===== src/rtl/modred_pkg.sv =====
// Shared types and elaboration-time helpers for the sequential modular reducer.
// MODRED_CHUNK2_EN selects two chunks per accumulate cycle instead of one.
package modred_pkg;

    typedef enum logic [2:0] {IDLE, ACC, FOLD, CORR, DONE} state_t;

`ifdef MODRED_CHUNK2_EN
    localparam int CHUNK_STEP = 2;
    localparam int ACC_EXTRA  = 1;
`else
    localparam int CHUNK_STEP = 1;
    localparam int ACC_EXTRA  = 0;
`endif

    function automatic int clog2(input longint v);
        int     r;
        longint t;
        r = 0;
        t = 1;
        while (t < v) begin
            t = t << 1;
            r++;
        end
        return r;
    endfunction

    function automatic int pow2_mod(input int e, input int m);
        longint r;
        r = 1 % m;
        for (int i = 0; i < e; i++) r = (r * 2) % m;
        return int'(r);
    endfunction

    function automatic int n_chunk(input int w, input int k);
        return (w + k - 1) / k;
    endfunction

    function automatic int acc_width(input int n, input int k);
        return 2 * k + clog2(n + 1) + ACC_EXTRA;
    endfunction

endpackage


===== src/rtl/mod_fold_step.sv =====
// One folding step: acc_lo + acc_hi * (2^K mod MOD), congruent to acc and never wider.
module mod_fold_step
    import modred_pkg::*;
#(
    parameter int ACC_W = 26,
    parameter int K     = 11,
    parameter int C1    = 37
) (
    input  logic [ACC_W-1:0] acc_i,
    output logic [ACC_W-1:0] fold_o,
    output logic             hi_zero_o
);

    logic [ACC_W-K-1:0] acc_hi;

    assign acc_hi    = acc_i[ACC_W-1:K];
    // C1 < 2^(K-1), so the product plus a K-bit low part still fits in ACC_W bits
    assign fold_o    = ACC_W'(acc_i[K-1:0]) + ACC_W'(acc_hi) * ACC_W'(C1);
    assign hi_zero_o = (acc_hi == '0);

endmodule


===== src/rtl/mod_reduce_seq.sv =====
// Multi-cycle X mod MOD: chunked multiply-accumulate, fold until < 2^K, one correction.
// Define MODRED_CHUNK2_EN to consume two chunks per ACC cycle (same residues, lower latency).
module mod_reduce_seq
    import modred_pkg::*;
#(
    parameter int W_IN = 100,
    parameter int MOD  = 2011,
    parameter int K    = 11
) (
    input  logic            clk,
    input  logic            rst,
    input  logic            in_valid,
    output logic            in_ready,
    input  logic [W_IN-1:0] in_x,
    output logic            out_valid,
    input  logic            out_ready,
    output logic [K-1:0]    out_r,
    output logic            busy
);

    localparam int N_CHUNK = n_chunk(W_IN, K);
    localparam int ACC_W   = acc_width(N_CHUNK, K);
    localparam int STEP    = CHUNK_STEP;
    localparam int N_STEPS = (N_CHUNK + STEP - 1) / STEP;
    localparam int N_PAD   = N_STEPS * STEP;
    localparam int PAD_W   = N_PAD * K;
    localparam int CNT_W   = clog2(N_STEPS + 1);
    localparam int C1      = pow2_mod(K, MOD);

    state_t             state_q;
    logic               in_ready_q;
    logic               out_valid_q;
    logic [K-1:0]       out_r_q;
    logic               busy_q;
    logic [ACC_W-1:0]   acc_q;
    logic [CNT_W-1:0]   idx_q;
    logic [PAD_W-1:0]   shreg_q;

    logic [STEP*K-1:0]  w_sel;
    logic [ACC_W-1:0]   mac_d;
    logic [ACC_W-1:0]   acc_d;
    logic [ACC_W-1:0]   fold_d;
    logic               hi_zero;
    logic [K-1:0]       corr_d;
    wire  [PAD_W-1:0]   w_all;

    // Constant weight table C[i] = 2^(K*i) mod MOD, padded chunk weights are harmless
    generate
        for (genvar gi = 0; gi < N_PAD; gi++) begin : g_weight
            assign w_all[gi*K +: K] = K'(pow2_mod(K * gi, MOD));
        end
    endgenerate

    always_comb begin
        w_sel = '0;
        for (int i = 0; i < N_STEPS; i++) begin
            if (idx_q == CNT_W'(i)) w_sel = w_all[i*STEP*K +: STEP*K];
        end
        mac_d = '0;
        for (int j = 0; j < STEP; j++) begin
            mac_d = mac_d + ACC_W'(shreg_q[j*K +: K]) * ACC_W'(w_sel[j*K +: K]);
        end
        acc_d  = acc_q + mac_d;
        corr_d = K'((acc_q >= ACC_W'(MOD)) ? acc_q - ACC_W'(MOD) : acc_q);
    end

    mod_fold_step #(
        .ACC_W (ACC_W),
        .K     (K),
        .C1    (C1)
    ) u_fold (
        .acc_i     (acc_q),
        .fold_o    (fold_d),
        .hi_zero_o (hi_zero)
    );

    always_ff @(posedge clk) begin
        if (rst) begin
            state_q     <= IDLE;
            in_ready_q  <= 1'b1;
            out_valid_q <= 1'b0;
            out_r_q     <= '0;
            busy_q      <= 1'b0;
            acc_q       <= '0;
            idx_q       <= '0;
            shreg_q     <= '0;
        end else begin
            case (state_q)
                IDLE: begin
                    if (in_valid) begin
                        shreg_q    <= PAD_W'(in_x);
                        acc_q      <= '0;
                        idx_q      <= '0;
                        in_ready_q <= 1'b0;
                        busy_q     <= 1'b1;
                        state_q    <= ACC;
                    end
                end
                ACC: begin
                    acc_q   <= acc_d;
                    shreg_q <= shreg_q >> (STEP * K);
                    idx_q   <= idx_q + 1'b1;
                    if (idx_q == CNT_W'(N_STEPS - 1)) state_q <= FOLD;
                end
                FOLD: begin
                    if (hi_zero) state_q <= CORR;
                    else         acc_q   <= fold_d;
                end
                CORR: begin
                    out_r_q     <= corr_d;
                    out_valid_q <= 1'b1;
                    state_q     <= DONE;
                end
                DONE: begin
                    // Return to IDLE only; a waiting operand is taken on the following edge
                    if (out_ready) begin
                        out_valid_q <= 1'b0;
                        in_ready_q  <= 1'b1;
                        busy_q      <= 1'b0;
                        state_q     <= IDLE;
                    end
                end
                default: begin
                    state_q    <= IDLE;
                    in_ready_q <= 1'b1;
                    busy_q     <= 1'b0;
                end
            endcase
        end
    end

    assign in_ready  = in_ready_q;
    assign out_valid = out_valid_q;
    assign out_r     = out_r_q;
    assign busy      = busy_q;

endmodule


===== config.mk =====
export PLATFORM = ihp-sg13g2
export DESIGN_NAME = mod_reduce_seq
export DESIGN_NICKNAME = d
export VERILOG_FILES = /design/src/rtl/modred_pkg.sv /design/src/rtl/mod_fold_step.sv /design/src/rtl/mod_reduce_seq.sv
export SDC_FILE = /design/constraint.sdc
export NUM_CORES = 1
export LEC_CHECK = 0
export BUFFER_PORTS_ARGS = -buffer_cell sg13g2_buf_2
export CAP_MARGIN = 0
export CORE_UTILIZATION = 55
export DETAILED_ROUTE_END_ITERATION = 8
export PLACE_DENSITY = 0.84
export SLEW_MARGIN = 0
export SYNTH_ARGS = -nofsm -noshare
export SYNTH_HDL_FRONTEND = slang
export SYNTH_SLANG_ARGS = --single-unit

===== constraint.sdc =====
create_clock -name clk -period 4.99 [get_ports clk]
set_input_delay 0.499 -clock clk [delete_from_list [all_inputs] [get_ports clk]]
set_output_delay 0.499 -clock clk [all_outputs]
set_load 0.05 [all_outputs]

# [After elaboration in Yosys (flattened, before gate mapping)]
# Index checks and enable logic that the tools add are counted.
[totals] in_bits=104 wordCells=76 output_inout_bits=14 register_bits=157
[op_classes] n_mul=2 n_mux=30 bitwise=1 addsub=4 n_lt_le_gt_ge=1 reduce_logical=12 n_eq_ne=18
[op_table] cell="110-bit case mux with 2 select lines" count=1
[op_table] cell="110-bit 2-to-1 mux" count=1
[op_table] cell="11-bit 2-to-1 mux" count=9
[op_table] cell="26-bit case mux with 3 select lines" count=1
[op_table] cell="26-bit 2-to-1 mux" count=2
[op_table] cell="26-bit by 22-bit adder with 26-bit output" count=1
[op_table] cell="26-bit by 11-bit greater-or-equal comparator with 1-bit output (second input constant)" count=1
[op_table] cell="11-bit by 21-bit adder with 22-bit output" count=1
[op_table] cell="11-bit by 11-bit multiplier with 22-bit output" count=1
[op_table] cell="15-bit by 6-bit multiplier with 21-bit output (second input constant)" count=1
[op_table] cell="4-bit by 3-bit == test with 1-bit output (second input constant)" count=4
[op_table] cell="15-bit zero test" count=1
[op_table] cell="3-bit case mux with 5 select lines" count=1
[op_table] cell="3-bit 2-to-1 mux" count=4
[op_table] cell="11-bit subtractor (second input constant)" count=1
[op_table] cell="2-bit != test (second input constant)" count=5
[op_table] cell="4-bit by 2-bit == test with 1-bit output (second input constant)" count=2
[op_table] cell="4-bit == test (second input constant)" count=2
[op_table] cell="4-bit case mux with 2 select lines" count=1
[op_table] cell="3-bit by 2-bit == test with 1-bit output (second input constant)" count=2
[op_table] cell="6-bit 2-to-1 mux" count=1
[op_table] cell="1-bit case mux with 3 select lines" count=2
[op_table] cell="3-bit AND reduction" count=2
[op_table] cell="1-bit 2-to-1 mux" count=5
[op_table] cell="other kinds (14)" count=16

# [Depth between registers and ports, before layout]
# Gate-level depths: netlist of run 1.
[depth] depth_word=14 depth_mapped=34

# [Hierarchy]
# A second synthesis of run 1 with hierarchy kept.
[hier_totals] hier_cells=2985 hier_area_um2=35210.4
[modules_own_cells] mod="mod_reduce_seq" cells_each=2563 area_each_um2=30732.9 instances=1
[modules_own_cells] mod="mod_fold_step" cells_each=422 area_each_um2=4477.6 instances=1

# [Worst setup path before layout of run 1]
# No wires, ideal clock.
[synth_path] path_kind="register to register" startpoint="register idx_q[0]" endpoint="register acc_q[23]" path_slack_ns=1.133 setup_time_ns=0.126 path_stages_with_launch=33 required_time_ns=4.864 arrival_ns=3.731 synth_period_minus_slack_ns=3.857 path_cell_list="dfrbpq_1 > buf_8 > nor2b_1 > buf_1 > nand3_1 > o21ai_1 > buf_1 > mux2_1 > or3_1 > buf_1 > xor2_1 > xnor2_1 > buf_2 > xnor2_1 > or4_1 > a22oi_1 > buf_1 > nor3_1 > or4_1 > buf_4 > and4_1 > o21ai_1 > a22oi_1 > nor4_2 > a21oi_1 > nor3_2 > nand2_1 > a21oi_2 > o21ai_1 > a21oi_1 > o21ai_1 > mux2_1 > a21oi_2"
[synth_between] elab_chain_cells=14 word_cells_on_any_way=23 classes_between="add/sub (1); mul (1); eq/ne (9); mux (11); reduce/logical (1)"
[synth_lines] item="from (decl)" line_no="mod_reduce_seq.sv:36" source="logic [CNT_W-1:0] idx_q;"
[synth_lines] item="from (signal assigned)" line_no="mod_reduce_seq.sv:102" source="idx_q <= idx_q + 1'b1;"
[synth_lines] item="4-bit zero test" line_no="mod_reduce_seq.sv:57" source="if (idx_q == CNT_W'(i)) w_sel = w_all[i*STEP*K +: STEP*K];"
[synth_lines] item="1-bit 2-to-1 mux" line_no="mod_reduce_seq.sv:57"
[synth_lines] item="6-bit 2-to-1 mux" line_no="mod_reduce_seq.sv:57"
[synth_lines] item="11-bit 2-to-1 mux (7 in series)" line_no="mod_reduce_seq.sv:57"
[synth_lines] item="11-bit 2-to-1 mux (*)" line_no="mod_reduce_seq.sv:57"
[synth_lines] item="11-bit by 11-bit multiplier with 22-bit output (*)" line_no="mod_reduce_seq.sv:61" source="mac_d = mac_d + ACC_W'(shreg_q[j*K +: K]) * ACC_W'(w_sel[j*K +: K]);"
[synth_lines] item="26-bit by 22-bit adder with 26-bit output (*)" line_no="mod_reduce_seq.sv:63" source="acc_d = acc_q + mac_d;"
[synth_lines] item="26-bit case mux with 3 select lines (*)" line_no="mod_reduce_seq.sv:88" source="case (state_q)"
[synth_lines] item="to (signal assigned)" line_no="mod_reduce_seq.sv:107" source="else acc_q <= fold_d;"
[synth_lines] item="to (decl)" line_no="mod_reduce_seq.sv:35" source="logic [ACC_W-1:0] acc_q;"
# Every way passes the cells marked *; elsewhere a longest branch is shown, timed or not.
# A chain may end at the register's enable or synchronous reset.

# [Worst setup path after layout of run 1]
[layout_path] startpoint="register idx_q[2]" endpoint="register acc_q[23]"
# The elaborated chain is that of the path after synthesis.

==> flow_summary_export.csv, run 1 <==
group,metric,value,unit
logic_synthesis,synth_top_cell_by_area,"dfrbpq_1",
placement,dp_hpwl,59380,µm
placement,io_buffers,117,
power,p_per_area,109.0,nW/µm²
detailed_routing,drt_wl_total,74260,µm
hold_path,hp-class,"reg2reg",
finish,regArea,7201,µm²
critical_path,cp_slowest_cell,"or4_1",
detailed_routing,dr.pass1.iters,5,
grt,antenna_found_initial,0,
detailed_routing,drt_iter0_drc,1558,
floorplan,core,55910,µm²
finish,multi_input_area,20950,µm²
critical_path,crit_fanout,8,
sta,skew,6.842,ps
sta,fmax,0.2160,GHz
critical_path,worstSetupEndpointType,"flip-flop",
detailed_routing,wl_per_cell,25.40,µm
logic_synthesis,synth_area_leaders,"dfrbpq_1, a21oi_1, xnor2_1, nand2_1, nor2_1",
detailed_routing,vias_per_cell,6.551,
sta,worst_pin_slew,1289,ps
outcome,violations,"max-fanout violations",
finish,areaGrowthSynthToFinish,8.391,%
floorplan,die_w,273.8,µm
sta,slew_headroom,48.60,%
finish,diodes,0,
clocking,cts_buffer_depth,3,
floorplan,chipHeight,273.8,µm
floorplan,n_tap_cell,0,
logic_synthesis,ys_types,38,
logic_synthesis,synthTopCellsByCount,"nand2_1, a21oi_1, nor2_1, buf_1, xnor2_1",
logic_synthesis,synth_area_per_cell,11.79,µm²
detailed_routing,drc_errors,0,
logic_synthesis,synth_top_area_share,22.96,%
logic_synthesis,synth_cells,2660,
grt,gr-total-overflow,0,
logic_synthesis,ys_warn_count,1,
job,drv_cap,0,
clocking,clk_pin_slew_worst_paths,30,ps
sta,fanout_violations,1,
sta,maxSlewViolCount,0,
clocking,worstSkewPairLatency,370,ps
floorplan,io_pins,118,
finish,nFillCells,3098,
clocking,cts_max_level,5,
power,p_leak,1530,nW
clocking,cts_tree,"built",
sta,timing.final.crit_share,92.80,%
critical_path,cp.required,5240,ps
sta,setup_viol,0,
logic_synthesis,syn_area,31370,µm²
finish,drive_gt1_share,6.464,%
logic_synthesis,yosys_register_bits,147,
logic_synthesis,seq_area_frac_synth,22.96,%
floorplan,rows,62,
logic_synthesis,yosysMostFrequentCell,"nand2_1",
power,vdd_ir_drop_max,0.002208,V
logic_synthesis,synth_top_flop_cell,"dfrbpq_1",
floorplan,initial_core_util,56.12,%
sta,whs,298.7,ps
grt,grt_max_degree,17,
critical_path,start_kind,"flip-flop",
critical_path,crit_path_frequent_cell,"xnor2_1",
critical_path,max_stage_delay,290,ps
grt,grtUsageTotal,12.53,%
sta,timing.final.crit_period,4631,ps
critical_path,arrival,4880,ps
power,p_total,3.705,mW
placement,place_congestion,0.5743,
outcome,outcome,"complete, but fails checks",
clocking,clkSinkCount,147,
detailed_routing,ant_nets,0,
detailed_routing,num_vias,19155,
grt,grt_pass1_vias,17721,
clocking,cts_buffers,49,
critical_path,critical_path_class,"reg2reg",
sta,hold_viol_final,0,
floorplan,die-area,74990,µm²
grt,grt_pass1_wl,115700,µm
clocking,root_buffer,"buf_8",
finish,final_nets,3017,
cell usage in the layout, fill, tap and decap left out:
cell type and n:
nor3_2 2, mux2_1 29, nor2_2 1, nor2_1 294, a22oi_1 86, nor2b_2 2
and4_1 7, buf_2 126, nand2_1 391, nand2b_1 63, or4_1 8, buf_8 33
buf_16 16, and2_1 71, nor3_1 60, xnor2_1 214, nand4_1 16, inv_1 74
tiehi 147, nor4_1 11, buf_1 237, xor2_1 83, nand3b_1 12, a21oi_2 5
nand3_1 78, a21oi_1 344, nand2b_2 1, o21ai_1 175, or2_1 33, inv_2 2
dfrbpq_1 147, and3_1 17, a21o_1 49, a221oi_1 38, or3_1 11, nor4_2 1
nor2b_1 40
kinds of logic (layout without fill, tap and decap cells):
family | count (synthesis) | count (layout) | share of synthesized area (%)
AOI/OAI and AO/OA | 697 | 697 | 21.96
other | 1 | 147 | 0.02313
buffers and inverters | 370 | 488 | 10.24
DFF | 147 | 147 | 22.96
muxes | 29 | 29 | 1.677
and+or+nand+nor | 1119 | 1119 | 29.41
xor gates and xnor gates | 297 | 297 | 13.74
state kept, by name, indices dropped and copies added, names as in the netlist:
signal	count
acc_q	26
state_q	3
busy	1
shreg_q	100
out_valid	1
out_r	11
in_ready	1
idx_q	4
report_power, final:
part | total (mW) | internal, mW | switching (mW)
combinational | 0.588 | 0.211 | 0.376
sequential | 1.72 | 1.68 | 0.0378
clock | 1.40 | 0.958 | 0.443
total | 3.71 | 2.85 | 0.856
final cells by class:
cell class / instances / share of cell area, %
multi-input combinational: 2142 / 61.62
sequential: 147 / 21.18
timing repair buffer: 363 / 8.419
clock buffer: 49 / 4.423
tie: 147 / 3.137
inverter: 63 / 1.019
clock inverter: 13 / 0.2081
critical path: cells and delay by family, from the launching register on:
family / cells / cell delay (ps)
AO/OA/AOI/OAI: 8 / 810
multiplexers: 1 / 150
flip-flops: 1 / 200
AND/OR/NAND/NOR: 9 / 1460
buffers and inverters: 4 / 680
XOR/XNOR: 6 / 1190
layer usage:
metal	wire length, µm	up-vias	share of wire, %	GRT usage (%)
Metal5	300	-	0.40	0.04991
Metal4	7755	27	10	1.684
Metal3	31240	1205	42	18.80
Metal2	34960	8573	47	31.00
Metal1	-	9350	-	-
stage by stage:
step | TNS, ps | std cells | util (%) | cell area [µm²] | worst slack (ps)
2_1_floorplan | 0 | 2806 | - | 32430 | 1133
3_3_place_gp | 0 | 2838 | 57.68 | 32250 | 393.2
3_5_place_dp | 0 | 2838 | 57.68 | 32250 | 214.7
4_1_cts | 0 | 2900 | 60.50 | 33820 | 182.4
5_1_grt | -73.13 | 2924 | 60.83 | 34010 | -47.59
6_report | 0 | 2924 | 60.83 | 34010 | 359.3
what timing repair did:
action / in CTS / in global routing
hold buffers: 0 / 0
setup endpoints to repair: 0 / 6
gates resized for setup: 0 / 2
setup buffers: 0 / 24
final timing paths:
kind | startpoint | endpoint | slack (ps) | depth (start not counted)
worst max register to register | idx_q[2] | acc_q[23] | 360 | 28
worst min-delay path | out_r[10] | out_r[10] | 300 | 2
worst max-delay path | idx_q[2] | acc_q[23] | 360 | 28
worst min register to register | out_r[10] | out_r[10] | 300 | 2
No activity file was read; power rests on OpenSTA's default activity.
==> inputs of run 2 (changes only) <==
--- a/config.mk
+++ b/config.mk
@@ -5,11 +5,12 @@
 export SDC_FILE = /design/constraint.sdc
 export NUM_CORES = 1
 export LEC_CHECK = 0
-export BUFFER_PORTS_ARGS = -buffer_cell sg13g2_buf_2
 export CAP_MARGIN = 0
-export CORE_UTILIZATION = 55
+export CORE_UTILIZATION = 67
 export DETAILED_ROUTE_END_ITERATION = 8
-export PLACE_DENSITY = 0.84
+export DONT_BUFFER_PORTS = 1
+export PLACE_DENSITY = 0.95
+export SKIP_CTS_REPAIR_TIMING = 1
 export SLEW_MARGIN = 0
 export SYNTH_ARGS = -nofsm -noshare
 export SYNTH_HDL_FRONTEND = slang
==> flow_summary_export.csv, run 2 (same netlist as run 1, synthesis figures left out) <==
group,metric,value,unit
power,p_clk_share,38.5,%
placement,dp_hpwl,57990,µm
finish,largest_register_ffs,100,
detailed_routing,wl_per_cell,28.35,µm
clocking,root_buffer,"buf_8",
critical_path,arrival,5060,ps
finish,final_cell_mix,"nand2_1, a21oi_1, nor2_1, buf_1, xnor2_1",
sta,maxSlewViolCount,0,
detailed_routing,drc_errors,0,
critical_path,max_stage_delay,330,ps
clocking,clk_pin_slew_worst_paths,30,ps
sta,hold_viol_final,0,
detailed_routing,dr.pass1.iters,6,
outcome,violations,"max-fanout violations",
power,seqPwrFrac,46.2,%
clocking,clkSinkCount,147,
clocking,cts_buffers,49,
grt,grt_max_degree,146,
critical_path,r2r_slack,170,ps
sta,final.setup.worst_slack,168.9,ps
floorplan,rows,56,
hold_path,worst_hold_path.endpoint,"shreg_q[12]",
outcome,outcome,"complete, but fails checks",
finish,layout_commonest_cell,"nand2_1",
finish,multi_input_area,20980,µm²
finish,final_nets,2901,
hold_path,hp-class,"in2reg",
critical_path,cp_slowest_cell,"xnor2_1",
critical_path,ff2ff_path_depth,26,
clocking,worstSkewPairLatency,370,ps
finish,areaGrowthSynthToFinish,5.130,%
placement,place_congestion,0.5967,
sta,worst_pin_slew,1070,ps
floorplan,chipHeight,251.4,µm
grt,grtUsageTotal,16.04,%
power,power_frac_comb,15.3,%
finish,nFillCells,2037,
critical_path,cp.required,5230,ps
floorplan,io_pins,118,
floorplan,die-area,63200,µm²
power,switchingPower,0.8967,mW
critical_path,critical_path_class,"reg2reg",
sta,timing.final.crit_period,4821,ps
detailed_routing,ant_nets,0,
grt,antenna_found_initial,0,
sta,fmax,0.2074,GHz
detailed_routing,vias_per_cell,7.219,
floorplan,die_w,251.4,µm
critical_path,crit_path_frequent_cell,"o21ai_1",
finish,regArea,7201,µm²
sta,fanout_violations,1,
sta,skew,8.365,ps
placement,dp_worst_setup_slack,209.7,ps
clocking,cts_max_level,5,
power,vdd_ir_drop_max,0.002097,V
floorplan,initial_core_util,68.62,%
power,p_leak,1003,nW
power,intPower,2.825,mW
hold_path,min-delay-start,"rst",
clocking,cts_tree,"built",
grt,gr-total-overflow,0,
floorplan,core,45720,µm²
finish,drive_gt1_share,2.885,%
critical_path,crit_fanout,8,
hold_path,hold_depth,1,
floorplan,n_tap_cell,0,
grt,grt_pass1_wl,121000,µm
sta,setup_viol,0,
detailed_routing,drt_wl_total,79610,µm
critical_path,worstReg2RegEnd,"acc_q[23]",
finish,largest_register,"shreg_q",
power,swShare,24.09,%
detailed_routing,num_vias,20272,
job,drv_cap,0,
power,p_per_area,112.9,nW/µm²
finish,diodes,0,
critical_path,start_kind,"flip-flop",
sta,timing.final.crit_share,96.61,%
clocking,cts_buffer_depth,3,
grt,grt_pass1_vias,17966,
critical_path,rr_startpoint,"idx_q[1]",
placement,io_buffers,0,
power,p_total,3.723,mW
detailed_routing,drt_iter0_drc,2493,
sta,slew_headroom,57.33,%
critical_path,worstSetupEndpointType,"flip-flop",
finish,post-route-util,72.14,%
==> run 2: power by group through the flow <==
stage,combinational (mW),clock [mW],sequential (mW)
2_1_floorplan,0.424,0,1.71
3_3_place_gp,0.493,0,1.73
3_5_place_dp,0.518,0,1.73
4_1_cts,0.537,1.42,1.72
5_1_grt,0.615,1.48,1.72
6_report,0.570,1.43,1.72
==> run 2: area by class of cell <==
class                           count  area share [%]
Clock buffer                       49           4.560
Clock inverter                     13          0.2145
Inverter                           63           1.051
Multi-Input combinational cell   2142           63.61
Sequential cell                   147           21.83
Tie cell                          147           3.234
Timing Repair Buffer              247           5.501
==> run 2: routing by layer <==
metal   part of all wire [%]  wire (µm)  global-route usage (%)  vias up
Metal1                     -          -                       -     9122
Metal2                    44      35370                   41.20     9135
Metal3                    39      31350                   22.11     1948
Metal4                    16      12530                   3.139       67
Metal5                  0.44        351                       0        -
==> run 2: how the worst max path moves through the flow <==
stage | startpoint | endpoint
floorplan | idx_q[0] | acc_q[23]
global route | idx_q[1] | acc_q[17]
global placement | idx_q[1] | acc_q[23]
CTS | idx_q[0] | acc_q[23]
finish | idx_q[1] | acc_q[23]
detailed placement | idx_q[1] | acc_q[23]
==> run 2: critical path: cells and delay by family, from the launching register on <==
family,cells,cell delay [ps]
mux,1,200
xor+xnor,3,670
simple gates,7,1060
compound gates,14,2300
buf+inv,1,190
flops,1,260
==> run 2: metrics by stage <==
stage          std cells  hold WS (ps)  TNS (ps)  area (µm²)
6_report            2808         198.9         0       32980
2_1_floorplan       2806         284.2         0       32430
3_5_place_dp        2697         296.1         0       31020
3_3_place_gp        2697         283.3         0       31020
5_1_grt             2808         229.7    -258.1       32980
4_1_cts             2759         222.2         0       32590
